<file path="src/rtl/mont_to_form.sv">
// rtl/mont_to_form.sv - converts a into Montgomery form (a * 2^LEN mod n) by LEN modular doublings
module mont_to_form #(
  parameter int LEN = 256
) (
  input  logic           clk,
  input  logic           rst_n,
  input  logic           start,
  input  logic [LEN-1:0] a,
  input  logic [LEN-1:0] n,
  output logic           busy,
  output logic           done,
  output logic           err,
  output logic [LEN-1:0] res
);

  localparam int CW = $clog2(LEN) + 1;

  typedef enum logic [1:0] {IDLE, RUN, DONE} state_t;

  state_t         state_q, state_d;
  logic [CW-1:0]  cnt_q, cnt_d;
  logic [LEN-1:0] acc_q, acc_d;
  logic [LEN-1:0] n_q, n_d;
  logic [LEN-1:0] res_q, res_d;
  logic           busy_q, busy_d;
  logic           done_q, done_d;
  logic           err_q, err_d;

  logic           in_bad;
  logic [LEN:0]   dbl;
  logic [LEN:0]   n_ext;

  always_comb begin
    in_bad  = !n[0] || (n < LEN'(3)) || (a >= n);
    dbl     = {acc_q, 1'b0};
    n_ext   = {1'b0, n_q};
    state_d = state_q;
    cnt_d   = cnt_q;
    acc_d   = acc_q;
    n_d     = n_q;
    res_d   = res_q;
    err_d   = err_q;
    case (state_q)
      IDLE: begin
        if (start) begin
          n_d = n;
          if (in_bad) begin
            state_d = DONE;
            err_d   = 1'b1;
            res_d   = '0;
          end else begin
            acc_d   = a;
            cnt_d   = '0;
            state_d = RUN;
          end
        end
      end
      RUN: begin
        // acc < n is invariant, so 2*acc < 2n and one subtract brings it back below n
        acc_d = (dbl >= n_ext) ? LEN'(dbl - n_ext) : dbl[LEN-1:0];
        cnt_d = cnt_q + CW'(1);
        if (cnt_q == CW'(LEN - 1)) begin
          res_d   = acc_d;
          err_d   = 1'b0;
          state_d = DONE;
        end
      end
      DONE:    state_d = IDLE;
      default: state_d = IDLE;
    endcase
    busy_d = (state_d != IDLE);
    done_d = (state_d == DONE);
  end

  always_ff @(posedge clk) begin
    if (!rst_n) begin
      state_q <= IDLE;
      cnt_q   <= '0;
      acc_q   <= '0;
      n_q     <= '0;
      res_q   <= '0;
      busy_q  <= 1'b0;
      done_q  <= 1'b0;
      err_q   <= 1'b0;
    end else begin
      state_q <= state_d;
      cnt_q   <= cnt_d;
      acc_q   <= acc_d;
      n_q     <= n_d;
      res_q   <= res_d;
      busy_q  <= busy_d;
      done_q  <= done_d;
      err_q   <= err_d;
    end
  end

  assign busy = busy_q;
  assign done = done_q;
  assign err  = err_q;
  assign res  = res_q;

endmodule

</file>
<file path="config.mk">
export PLATFORM = asap7
export DESIGN_NAME = mont_to_form
export DESIGN_NICKNAME = d
export VERILOG_FILES = /design/src/rtl/mont_to_form.sv
export SDC_FILE = /design/constraint.sdc
export NUM_CORES = 2
export LEC_CHECK = 0
export ABC_AREA = 1
export BUFFER_PORTS_ARGS = -buffer_cell BUFx3_ASAP7_75t_R
export CAP_MARGIN = 20
export CORE_UTILIZATION = 45
export CORNER = TC
export CTS_BUF_LIST = BUFx16f_ASAP7_75t_R
export DETAILED_ROUTE_END_ITERATION = 10
export GPL_TIMING_DRIVEN = 0
export PLACE_DENSITY_LB_ADDON = 0.1
export SLEW_MARGIN = 25
export SYNTH_ARGS = -nofsm -noshare
export SYNTH_HDL_FRONTEND = slang
export SYNTH_SLANG_ARGS = --single-unit
</file>
<file path="constraint.sdc">
# times in ps, capacitances in fF
create_clock -name clk -period 840 [get_ports clk]
set_input_delay 126 -clock clk [delete_from_list [all_inputs] [get_ports clk]]
set_output_delay 126 -clock clk [all_outputs]
set_load 2 [all_outputs]
</file>
After elaboration in Yosys (flattened, before gate mapping)
Index checks and enable logic that the tools add are counted.
{"block": "word_totals", "register_bits": 782, "latch_bits": 0, "ramBits": 0, "mem_bits_ro": 0, "inputBits": 515, "wordCells": 48, "n_memories": 0}
{"block": "op_classes", "add_sub_neg": 2, "multipliers": 0, "div_mod_pow": 0, "n_lt_le_gt_ge": 3, "n_eq_ne": 7, "shifts": 0, "muxes": 19, "bitwise": 0, "n_reduce_logical": 9}
{"op": "256-bit two-way mux", "count": 6}
{"op": "256-bit one-hot mux with 2 select lines", "count": 2}
{"op": "257-bit by 256-bit >= comparator with 1-bit output", "count": 1}
{"op": "256-bit >= comparator", "count": 1}
{"op": "256-bit by 2-bit < comparator with 1-bit output (second input constant)", "count": 1}
{"op": "256-bit subtractor", "count": 1}
{"op": "9-bit two-way mux", "count": 2}
{"op": "9-bit one-hot mux with 2 select lines", "count": 1}
{"op": "9-bit by 1-bit adder with 9-bit output (second input constant)", "count": 1}
{"op": "9-bit by 8-bit equality test with 1-bit output (second input constant)", "count": 1}
{"op": "2-bit != test (second input constant)", "count": 4}
{"op": "2-bit two-way mux", "count": 3}
{"op": "2-bit one-hot mux with 2 select lines", "count": 1}
{"op": "4-bit AND reduction", "count": 1}
{"op": "2-bit nonzero test", "count": 2}
{"op": "1-bit two-way mux", "count": 3}
{"op": "3-bit AND reduction", "count": 1}
{"op": "2-bit by 1-bit equality test with 1-bit output (second input constant)", "count": 1}
{"op": "2-bit equality test (second input constant)", "count": 1}
{"op": "2-bit zero test", "count": 1}
{"op": "1-bit logical OR", "count": 2}
{"op": "1-bit one-hot mux with 2 select lines", "count": 1}
{"op": "2-bit AND reduction", "count": 1}
{"op": "1-bit zero test", "count": 1}

Longest topological paths before layout
{"block": "depth", "depth_word": 7, "mapped_depth": 22}

Worst setup path before layout
Ideal clock, no wire load.
{"block": "synth_timing", "path_type": "input to register", "startpoint": "in a[255]", "endpoint": "reg acc_q[0]", "setup_ps": 21.0, "t_arrival_ps": 494.9, "slack_ps": 324.1, "cell_stages": 21, "n_path_buf": 3, "path_cell_list": "INVx1 > NOR2x1 > NOR2x1 > NAND2x1 > NOR3x1 > NAND2x1 > INVx1 > NAND2x1 > NOR2x1 > INVx1 > NOR2x1 > NAND2x1 > INVx1 > OAI21x1 > NAND2x1 > AOI21x1 > BUFx2 > BUFx2 > BUFx2 > OAI21x1 > AOI21x1"}
{"block": "synth_between", "elab_chain_len": 4}
{"element": "start: declaration", "line": "8", "rtl": "input logic [LEN-1:0] a,"}
{"element": "256-bit >= comparator", "line": "34", "rtl": "in_bad = !n[0] || (n < LEN'(3)) || (a >= n);"}
{"element": "1-bit logical OR", "line": "34"}
{"element": "2-bit != test (no line)"}
{"element": "3-bit AND reduction (no line)"}
{"element": "end signal: assignment", "line": "79", "rtl": "acc_q <= '0;"}
{"element": "end signal: assignment", "line": "88", "rtl": "acc_q <= acc_d;"}
{"element": "end: declaration", "line": "22", "rtl": "logic [LEN-1:0] acc_q, acc_d;"}
Every way passes these cells.
A chain may end at the register's enable or synchronous reset.

Worst setup path in the final report
{"block": "layout_timing", "startpoint": "reg acc_q[127]", "endpoint": "reg acc_q[0]"}
{"block": "layout_between", "elab_chain_len": 3}
{"element": "257-bit by 256-bit >= comparator with 1-bit output", "line": "60", "rtl": "acc_d = (dbl >= n_ext) ? LEN'(dbl - n_ext) : dbl[LEN-1:0];"}
{"element": "256-bit two-way mux", "line": "60"}
{"element": "256-bit one-hot mux with 2 select lines", "line": "43", "rtl": "case (state_q)"}
Every way passes these cells.

==> flow_metrics.tcl <==
set metrics [dict create \
    netlist_area_um2 1460 \
    area_contributors_post_synth "DFFHQNx1 16%, OAI21x1 15%, AOI21x1 15%" \
    critical_path.startpoint_type "register" \
    flow.area_growth_from_synthesis_pct 7.34 \
    setup_repair_after_global_routing_missed_its_margin "false" \
    fillCellCount 19500 \
    coreArea_um2 3230 \
    dr.max_layer_used "M7" \
    grt_max_degree 24 \
    final_common_cell "INVx1" \
    hold_path.class "in -> reg" \
    drive_above_1_share_pct 22.0 \
    cts_max_level 2 \
    multi_input_comb_area_um2 1090 \
    max_freq_ghz 1.37 \
    gpl.final_weighted_congestion 0.787 \
    synth_seq_cells 781 \
    cellPowerDensity_nw_per_um2 4560 \
    finClkSkew_ps 18.5 \
    die_y_um 59.0 \
    worstPathMaxFanout 10 \
    top_level_port_count 774 \
    synth_cells 13800 \
    drt-m2-wl_mm 19.3 \
    global_route_wire_length_before_repair_mm 75.6 \
    most_frequent_cp_cell "AOI21x1" \
    regArea_um2 228 \
    ys.warnings.count 1 \
    syn-num-nets 14300 \
    design_area_um2 1570 \
    crit_family "compound AO/OA/AOI/OAI gates" \
    worstSkewPairLatency_ps 107 \
    crit_path_cells "INVx1 -> NAND2x1 -> AOI21x1 -> AOI21x1 -> OAI21x1 -> AOI21x1 -> OAI21x1 -> AOI21x1 -> OAI21x1 -> OAI21x1 -> BUFx6f -> BUFx3 -> BUFx3 -> AOI211x1 -> AOI21x1 -> AOI21x1" \
    max_cap_violations 0 \
    die-area_um2 3480 \
    drt-initial-drc-count 1595 \
    cellLeakagePower_uw 1.29 \
    slew_viol_final 0 \
    core.rowCount 210 \
    critical_path_required_ps 927 \
    worst-endpoint-arrival_ps 818 \
    critical-path-slowest-cell "AOI211x1" \
    die_w_um 59.0 \
    critical-path-max-stage-delay_ps 69 \
    routed-wl-m3_mm 27.0 \
    cp.buffers_inverters 4 \
    hold-path-cell-count 2 \
    n_antenna_cell 0 \
    regToRegSetupSlack_ps 108 \
    critPathKind "reg -> reg" \
    netlist.area_leader.share_pct 15.6 \
    clk_pin_slew_worst_paths_ps 18 \
    io_buffer_count 772 \
    synth_top_cell_by_area "DFFHQNx1" \
    post_drt_via_cell_ratio 8.05 \
    start_util_pct 45.3 \
    drt-total-wl_mm 57.0 \
    totalNegativeSetupSlack_ps 0 \
    synthDistinctLibCells 38 \
    routed_length_per_instance_um 3.72 \
    tightestPinTransition_ps 187 \
    synth.yosys.seq_area_share_pct 15.6 \
    hold_buffers 0 \
    detailedPlacementHpwl_mm 51.1 \
    hold_viol 0 \
    timing.final.setup_violations 0 \
    finalHoldWorstSlack_ps 45.8 \
    asyncSetResetFlopFracSynth_pct 0 \
    cts_made_buffers 49 \
    synth_flop_cell "DFFHQNx1" \
    antenna_left 0 \
    dpl-instance-area_um2 1550 \
    synth_area_per_cell_um2 0.106 \
    depth_of_the_worst_register_to_register_path 16 \
    gr-usage-all-layers_pct 18.9 \
    critical_path_depth 16 \
    cts_tree "built" \
    post-route-min-period_ps 732 \
    gr-total-overflow 0 \
    vdd_ir_drop_max_uv 2290 \
    finalNetCount 15200 \
    detailedRoute.firstPassIterationCount 5 \
    timing.max_slew.rel_slack_pct 41.5 \
    worstSetupEndpointType "register" \
    tritoncts_num_sinks 781 \
    run_status "complete, no violations" \
    m4_wirelength_mm 6.84 \
    commonest_non_fill_non_tap_cells_in_the_layout "2512 x INVx1, 2167 x NOR2x1, 1888 x OAI21x1" \
    postCtsSetupRepairBufs 0 \
    vias 123000 \
    clock-root-buffer "BUFx16f" \
    drcViolationCount 0 \
    vias_in_the_first_global_route 105000 \
    period_share_pct 87.1 \
    post_cts.resized_instances 0 \
    clockBufferDepth 3 \
]
-- layout make-up --
class	count	area share [%]
clock inverters	34	0.198
flip-flops and latches	781	14.5
repair buffers	772	4.30
well taps	632	1.17
inverters	2518	7.03
clock buffers	57	1.17
plain buffers	410	2.05
multi-input cells	10100	69.6
-- final timing paths --
kind,to,from
hold / removal,n_q[57]$_SDFFE_PN0P_,n[57]
hold reg to reg,n_q[236]$_SDFFE_PN0P_,n_q[236]$_SDFFE_PN0P_
setup reg to reg,acc_q[0]$_SDFFE_PN0P_,acc_q[127]$_SDFFE_PN0P_
setup / recovery,acc_q[0]$_SDFFE_PN0P_,acc_q[127]$_SDFFE_PN0P_
-- cells in the mapped netlist (47+ instances only) --
cell type / n
NOR2x1: 2167
XNOR2x2: 257
NAND3x1: 301
BUFx3: 60
OAI21x1: 1888
DFFHQNx1: 781
XOR2x2: 467
OA21x2: 818
NAND2x1: 1682
INVx1: 2508
AOI21x1: 1853
AND2x2: 283
AO21x1: 127
AOI22x1: 47
BUFx2: 320
-- sequential cells by signal, summed over array words and instances (netlist names) --
| signal | cells |
|---|---|
| n_q | 256 |
| err | 1 |
| cnt_q | 9 |
| state_q | 2 |
| busy | 1 |
| res | 256 |
| acc_q | 256 |
-- cells by family (layout without fill, tap and decap cells) --
logic type | Yosys count | after routing | share of synthesized area, %
XOR/XNOR | 725 | 725 | 7.96
adder cells (fa/ha/maj) | 45 | 45 | 0.409
AND/OR/NAND/NOR | 4580 | 4580 | 29.2
buffers and inverters | 2928 | 3791 | 9.75
flip-flops | 781 | 781 | 15.6
AO/OA/AOI/OAI | 4762 | 4762 | 37.1
-- report_power, final --
part | total (uW) | leakage, uW | switching (uW) | internal, uW
clock network | 944 | 0.0321 | 462 | 482
logic | 4770 | 1.08 | 3260 | 1510
registers | 1440 | 0.176 | 146 | 1290
-- stage by stage --
step                std cells  power [uW]  setup WS [ps]  utilization (%)
floorplan               13800        5110            324                -
global placement        15200        6150           2.95             48.0
detailed placement      15200        6160          0.754             48.0
CTS                     15300        7080            120             48.6
global route            15300        7310           88.4             48.6
finish                  15300        7150            108             48.6
-- per-layer routing --
layer	vias up	global-route usage, %
M7	-	0.0489
M6	10	0.0670
M5	40	7.46
M4	1334	7.13
M3	7962	38.5
M2	68600	39.3
M1	45500	-
(Power assumes the default switching activity.)
